`config.mk`:
```
export PLATFORM = asap7
export DESIGN_NAME = smbus_ioexp_regctl
export DESIGN_NICKNAME = d
export VERILOG_FILES = /design/src/rtl/smbus_ioexp_regctl.sv
export SDC_FILE = /design/constraint.sdc
export NUM_CORES = 1
export LEC_CHECK = 0
export ABC_AREA = 1
export BUFFER_PORTS_ARGS = -buffer_cell BUFx2_ASAP7_75t_R
export CAP_MARGIN = 20
export CORE_ASPECT_RATIO = 2
export CORE_UTILIZATION = 40
export CORNER = BC
export DETAILED_ROUTE_END_ITERATION = 8
export PLACE_DENSITY = 0.69
export SLEW_MARGIN = 10
export SYNTH_ARGS = -nofsm -noshare
export SYNTH_HDL_FRONTEND = slang
export SYNTH_SLANG_ARGS = --single-unit
```
`constraint.sdc`:
```
# times in ps, capacitances in fF
create_clock -name CLK_IN -period 230 [get_ports CLK_IN]
set_input_delay 11.5 -clock CLK_IN [delete_from_list [all_inputs] [get_ports CLK_IN]]
set_output_delay 11.5 -clock CLK_IN [all_outputs]
set_load 0.5 [all_outputs]
```
`src/rtl/smbus_ioexp_regctl.sv`:
```
// PCA9555-style register file behind the SMBus IO-expander slave: own register pointer,
// host/local write arbitration, input synchronizer and snapshot-based change interrupt.
module smbus_ioexp_regctl #(
  parameter logic [15:0] OUT_RST = 16'hFFFF,
  parameter logic [15:0] POL_RST = 16'h0000,
  parameter logic [15:0] CFG_RST = 16'hFFFF
) (
  input  logic        CLK_IN,
  input  logic        RESET_N,
  input  logic [7:0]  OFFSET,
  input  logic [7:0]  DATA_OUT,
  input  logic        WRITE_EN,
  input  logic        READ_EN,
  output logic [7:0]  DATA_IN,
  input  logic [15:0] GPIO_IN,
  output logic [15:0] GPIO_OUT,
  output logic [15:0] GPIO_OE,
  output logic        INT_N,
  input  logic        LOC_WR_REQ,
  input  logic [2:0]  LOC_ADDR,
  input  logic [7:0]  LOC_WDATA,
  output logic        LOC_WR_ACK
);

  logic [7:0]  ptr_q, ptr_d;
  logic [7:0]  off_q, off_d;
  logic [15:0] out_q, out_d;
  logic [15:0] pol_q, pol_d;
  logic [15:0] cfg_q, cfg_d;
  logic [15:0] gin_m_q, gin_s_q;
  logic [15:0] snap_q, snap_d;
  logic [7:0]  data_in_q, data_in_d;
  logic        int_n_q, int_n_d;
  logic        ack_q, ack_d;

  logic        ptr_valid;
  logic        loc_grant;
  logic        wr_en;
  logic [2:0]  wr_addr;
  logic [7:0]  wr_data;
  logic [7:0]  rd_byte;

  assign ptr_valid = (ptr_q[7:3] == 5'd0);

  always_comb begin
    rd_byte = 8'hFF;
    if (ptr_valid) begin
      case (ptr_q[2:0])
        3'd0:    rd_byte = gin_s_q[7:0]  ^ pol_q[7:0];
        3'd1:    rd_byte = gin_s_q[15:8] ^ pol_q[15:8];
        3'd2:    rd_byte = out_q[7:0];
        3'd3:    rd_byte = out_q[15:8];
        3'd4:    rd_byte = pol_q[7:0];
        3'd5:    rd_byte = pol_q[15:8];
        3'd6:    rd_byte = cfg_q[7:0];
        default: rd_byte = cfg_q[15:8];
      endcase
    end
  end

  always_comb begin
    ptr_d     = ptr_q;
    off_d     = OFFSET;
    out_d     = out_q;
    pol_d     = pol_q;
    cfg_d     = cfg_q;
    snap_d    = snap_q;
    data_in_d = data_in_q;
    wr_en     = 1'b0;
    wr_addr   = 3'd0;
    wr_data   = 8'h00;

    // ack_q masks the grant so a requester still holding REQ during ACK is not served twice.
    loc_grant = LOC_WR_REQ & ~WRITE_EN & ~ack_q;
    ack_d     = loc_grant;

    if (WRITE_EN) begin
      if (ptr_valid) begin
        wr_en   = 1'b1;
        wr_addr = ptr_q[2:0];
        wr_data = DATA_OUT;
      end
    end else if (loc_grant) begin
      wr_en   = 1'b1;
      wr_addr = LOC_ADDR;
      wr_data = LOC_WDATA;
    end

    // Addresses 0/1 are the read-only input port: such writes fall through the case.
    if (wr_en) begin
      case (wr_addr)
        3'd2:    out_d[7:0]  = wr_data;
        3'd3:    out_d[15:8] = wr_data;
        3'd4:    pol_d[7:0]  = wr_data;
        3'd5:    pol_d[15:8] = wr_data;
        3'd6:    cfg_d[7:0]  = wr_data;
        3'd7:    cfg_d[15:8] = wr_data;
        default: ;
      endcase
    end

    if (READ_EN && !WRITE_EN) begin
      data_in_d = rd_byte;
      if (ptr_q == 8'd0) snap_d[7:0]  = gin_s_q[7:0];
      if (ptr_q == 8'd1) snap_d[15:8] = gin_s_q[15:8];
    end

    if ((OFFSET != 8'hFF) && (OFFSET != off_q)) begin
      ptr_d = OFFSET;
    end else if ((WRITE_EN || READ_EN) && ptr_valid) begin
      ptr_d = ptr_q ^ 8'h01;
    end

    int_n_d = ~|((gin_s_q ^ snap_q) & cfg_q);
  end

  always_ff @(posedge CLK_IN or negedge RESET_N) begin
    if (!RESET_N) begin
      ptr_q     <= 8'h00;
      off_q     <= 8'hFF;
      out_q     <= OUT_RST;
      pol_q     <= POL_RST;
      cfg_q     <= CFG_RST;
      gin_m_q   <= 16'hFFFF;
      gin_s_q   <= 16'hFFFF;
      snap_q    <= 16'hFFFF;
      data_in_q <= 8'hFF;
      int_n_q   <= 1'b1;
      ack_q     <= 1'b0;
    end else begin
      ptr_q     <= ptr_d;
      off_q     <= off_d;
      out_q     <= out_d;
      pol_q     <= pol_d;
      cfg_q     <= cfg_d;
      gin_m_q   <= GPIO_IN;
      gin_s_q   <= gin_m_q;
      snap_q    <= snap_d;
      data_in_q <= data_in_d;
      int_n_q   <= int_n_d;
      ack_q     <= ack_d;
    end
  end

  assign DATA_IN    = data_in_q;
  assign GPIO_OUT   = out_q;
  assign GPIO_OE    = ~cfg_q;
  assign INT_N      = int_n_q;
  assign LOC_WR_ACK = ack_q;

endmodule

```
== Yosys cells after proc, flatten, opt, wreduce, memory -nomap -nowiden ==
Cells that the tools add are included.

* Equal/unequal tests: 15
* Multiplexer cells: 13
* Bitwise gates (word level): 10
* Reduce and logical (&&, ||, !) cells: 19

{| class="wikitable"
|+ Operators by type and width
! operator !! count
|-
| $pmux 8 s7 || 1
|-
| $mux 8 || 5
|-
| $eq 3x3->1 const B || 7
|-
| $and 16x16->16 || 1
|-
| $not 16->16 || 1
|-
| $reduce_and 2->1 || 8
|-
| $reduce_or 16->1 || 1
|-
| $xor 16x16->16 || 1
|-
| $xor 8x8->8 || 2
|-
| $eq 3x2->1 const B || 4
|-
| $mux 3 || 3
|-
| $eq 8x1->1 const B || 1
|-
| $logic_not 8->1 || 1
|-
| $ne 8x8->1 || 1
|-
| $ne 8x8->1 const B || 1
|-
| $logic_not 5->1 || 1
|-
| $mux 1 || 4
|-
| $eq 3x1->1 const B || 1
|-
| $logic_and 1x1->1 || 3
|-
| $logic_not 3->1 || 1
|-
| $not 1->1 || 3
|-
| $and 1x1->1 || 2
|-
| $logic_not 1->1 || 2
|-
| $reduce_bool 2->1 || 1
|-
| $logic_or 1x1->1 || 1
|}

* Bits in registers: 122
* Input port bits: 48
* Logic and storage cells: 73
* Output and inout port bits: 42

== Logic depth before layout (Yosys ltp) ==
* Word-level depth: 7
* Mapped depth: 9
* Mapped depth without buffers: 7

== Worst setup path after synthesis ==
OpenSTA, ideal clock, no wires.

* Kind: reg2reg
* Start point: register ptr_q[7]
* End point: register snap_q[0]
* Clock period less this slack: 209.9 ps
* Data required time: 214.5 ps
* Setup time: 15.5 ps
* Cell stages (with the launch flop): 9
* Arrival time: 194.5 ps
* Path slack: 20.1 ps
* Buffers on the path: 2
* Path through: DFFASRHQNx1 -> NAND3x2 -> NOR2x1 -> NAND2x1 -> INVx1 -> BUFx2 -> BUFx2 -> AO21x1 -> OAI21x1

* Cells in the longest elaborated chain, start to end: 2

{| class="wikitable"
|+ RTL lines
! what !! line !! RTL
|-
| start, declared || 25 || <nowiki>logic [7:0] ptr_q, ptr_d;</nowiki>
|-
| start signal, assigned || 131 || <nowiki>ptr_q <= ptr_d;</nowiki>
|-
| $logic_not 8->1 || 104 || <nowiki>if (ptr_q == 8'd0) snap_d[7:0] = gin_s_q[7:0];</nowiki>
|-
| $reduce_and 2->1 (no line) || - ||
|-
| end signal, assigned || 138 || <nowiki>snap_q <= snap_d;</nowiki>
|-
| end, declared || 31 || <nowiki>logic [15:0] snap_q, snap_d;</nowiki>
|}

No other way between the ends.
A chain may end at the register's enable or synchronous reset.

== Final worst setup path ==
* Start point: register ptr_q[7]
* End point: register cfg_q[9]

* Cells in the longest elaborated chain, start to end: 5
* Elaborated cells between the ends (all ways): 9
* Classes of those cells: eq/ne (1); mux (6); reduce/logical (2)

{| class="wikitable"
|+ RTL lines
! what !! line !! RTL
|-
| $logic_not 5->1 (*) || 43 || <nowiki>assign ptr_valid = (ptr_q[7:3] == 5'd0);</nowiki>
|-
| $mux 3 || 78 || <nowiki>if (ptr_valid) begin</nowiki>
|-
| $mux 3 || 77 || <nowiki>if (WRITE_EN) begin</nowiki>
|-
| $eq 3x3->1 || 91 || <nowiki>case (wr_addr)</nowiki>
|-
| $reduce_and 2->1 (no line) || - ||
|-
| end signal, assigned || 135 || <nowiki>cfg_q <= cfg_d;</nowiki>
|-
| end, declared || 29 || <nowiki>logic [15:0] cfg_q, cfg_d;</nowiki>
|}

Mark *: on every way between the ends. The rest lies on a longest branch, timed or not.

==> results.tsv <==
metric	value	unit
CTS clk-pin slew, worst paths	10	ps
I/O pins	90	
full die area	322.6	sq um
Worst Setup End Kind	flip-flop	
H-tree depth	4	
Post-CTS Setup Bufs	0	
FF-to-FF path depth	7	
vias	7274	
CP Launch Type	flip-flop	
ANT cells	0	
RSZ-0062 raised after global routing	no	
WHS Endpoint	off_q[0]	
All-Layer GR Usage	0.1006	
VDD IR-drop max	11.11	mV
Warnings, synthesis	1	
Starting Density	0.4063	
layout cell share with drive strength beyond 1	0.3245	
drt drc	0	
Achievable Freq	4.462	GHz
Total Nets Final	1050	
worst relative slew slack	0.6523	
clock insertion delay at the later pin of the skew report	62	ps
max-slew violations	0	
commonest cells after routing, fill and taps aside	BUFx2 (218), DFFASRHQNx1 (122), TIEHIx1 (122)	
cell count after synthesis	656	
Final ANT Viol Nets	0	
Setup Skew	7.707	ps
Post-Syn Area	100.5	sq um
mean post-synth cell area	0.1533	sq um
die span in y	24.42	um
placed insts	1020	
Vias/cell	6.175	
hpwl dp	1.877	mm
DRT Pass-1 Iters	5	
Max clock buf depth	2	
status	finished, final reports clean	
internal reg-to-reg setup slack	6	ps
Setup WS post-layout	5.893	ps
hold path cells	5	
global-route wire length before repair	3.852	mm
worst slew pin tran	111.3	ps
drt wl/cell	2.162	um
number of synthesized register bits	122	
max_cap viols	0	
Finish-stage setup viols	0	
drt total wl	2.547	mm
Yosys cell types	29	
placed inst area	116.3	sq um
gpl congestion	0.5784	
Final Non-Filler Cells	1178	
core area	247.5	sq um
Crit path arrival time	275	ps
Crit Path Category	flip-flop to flip-flop	
setup TNS	0	ps
leakage	72.75	nW
final instance area	133.1	sq um
DP Worst Slack	17.19	ps
worst flop-to-flop path startpoint	ptr_q[7]	
Iter 0 DRT Violations	133	
Root Driver	BUFx8	
register area share after synthesis	0.4600	
CP Max Fanout	16	
pwr dens	17550	nW/um^2
worst hold slack	4.770	ps
Hold Fails Final Rpt	0	
Power Total	2.335	mW
commonest non-fill, non-tap cell in the layout	BUFx2	
TritonCTS buffer count	17	
worst hold path startpoint	OFFSET[0]	
CTS sink cnt	122	
capturing point of the worst reg2reg path	cfg_q[9]	
gr ovfl total	0	
PortBufs	89	
Layout Area Growth over Synthesis	32.37	%
largest net degree at the start of global routing	33	
Final Cycle Share	0.9744	
chip width	13.21	um
final design utilization	0.5378	
row cnt	82	
worst endpoint required time	281	ps
CTS tree	built	
post-route minimum period	224.1	ps
vias in the first global route	6928	
worst hold path type	primary input to flip-flop	
[final cells by class]
type / instances / area [sq um]
Tie cell: 122 / 5.336
Timing Repair Buffer: 248 / 19.44
Tap cell: 164 / 4.782
Sequential cell: 122 / 46.25
Inverter: 88 / 3.878
Clock buffer: 28 / 7.275
Fill cell: 1242 / 114.4
Clock inverter: 3 / 0.2333
Multi-Input combinational cell: 403 / 45.90
[kinds of logic (layout without fill, tap and decap cells)]
logic type,after synthesis,after routing,share of synthesized area
xor+xnor,25,25,0.03988
simple gates,220,220,0.2397
compound gates,158,158,0.1769
flops,122,122,0.4600
buf+inv,130,367,0.08309
other cells,1,122,0.0004350
[synth_stat cells]
library cell,instances,area share
AND4x1,14,0.014
XOR2x2,17,0.027
TIEHIx1,1,0.00044
AOI22x1,14,0.020
AO22x1,1,0.0013
NAND3x1,51,0.081
BUFx6f,10,0.015
INVx2,2,0.0012
AOI21x1,21,0.024
OR5x1,1,0.0012
BUFx2,21,0.015
NOR3x1,1,0.0016
AND2x2,13,0.011
AND3x1,17,0.015
NAND2x1,86,0.075
BUFx12f,3,0.0078
NAND2x2,4,0.0058
DFFASRHQNx1,122,0.46
AO21x1,36,0.031
OR4x1,1,0.0010
OAI21x1,85,0.099
OA21x2,1,0.0010
NOR3x2,1,0.0029
XNOR2x2,8,0.013
NAND3x2,1,0.0029
BUFx3,8,0.0070
NOR2x1,27,0.023
INVx1,86,0.037
NOR2x2,3,0.0044
[layer usage]
layer,vias to the layer above,GRT usage,routed length (um)
M6,0,0,0
M1,2692,-,-
M3,382,0.2500,1556
M4,75,0.02710,170
M7,-,0,0
M5,0,0.03456,87
M2,4125,0.1709,732
[sequential cells by signal, summed over array words and instances, names as in the netlist]
signal      flops
INT_N           1
snap_q         16
ptr_q           8
LOC_WR_ACK      1
off_q           8
pol_q          16
cfg_q          16
DATA_IN         8
GPIO_OUT       16
gin_s_q        16
gin_m_q        16
[worst max-delay path by stage]
| stage | start | endpoint | slack (ps) | depth (start not counted) |
|---|---|---|---|---|
| floorplan | ptr_q[7] | snap_q[0] | 20 | 8 |
| global placement | ptr_q[7] | cfg_q[10] | 21 | 7 |
| detailed placement | ptr_q[7] | cfg_q[9] | 17 | 7 |
| CTS | ptr_q[7] | cfg_q[9] | 6 | 7 |
| global route | ptr_q[7] | GPIO_OUT[5] | 0.4 | 6 |
| finish | ptr_q[7] | cfg_q[9] | 6 | 7 |
[power breakdown]
part / switching (mW) / internal, mW / total (mW)
sequential: 0.0354 / 0.648 / 0.683
clock: 0.384 / 0.899 / 1.28
combinational: 0.212 / 0.157 / 0.369
total: 0.631 / 1.70 / 2.34
[worst max-delay path, stage by stage, from the launching register on]
cell and delay [ps]:
DFFASRHQNx1 54, NAND3x2 26, NOR3x2 23, AOI21x1 36
NOR2x2 16, BUFx6f 23, NAND3x1 16, NAND2x1 8
[timing repair]
action	CTS	global route
setup endpoints to repair	0	0
gates resized for setup	0	0
hold endpoints to repair	64	0
hold buffers	127	0
(Power assumes the default switching activity.)
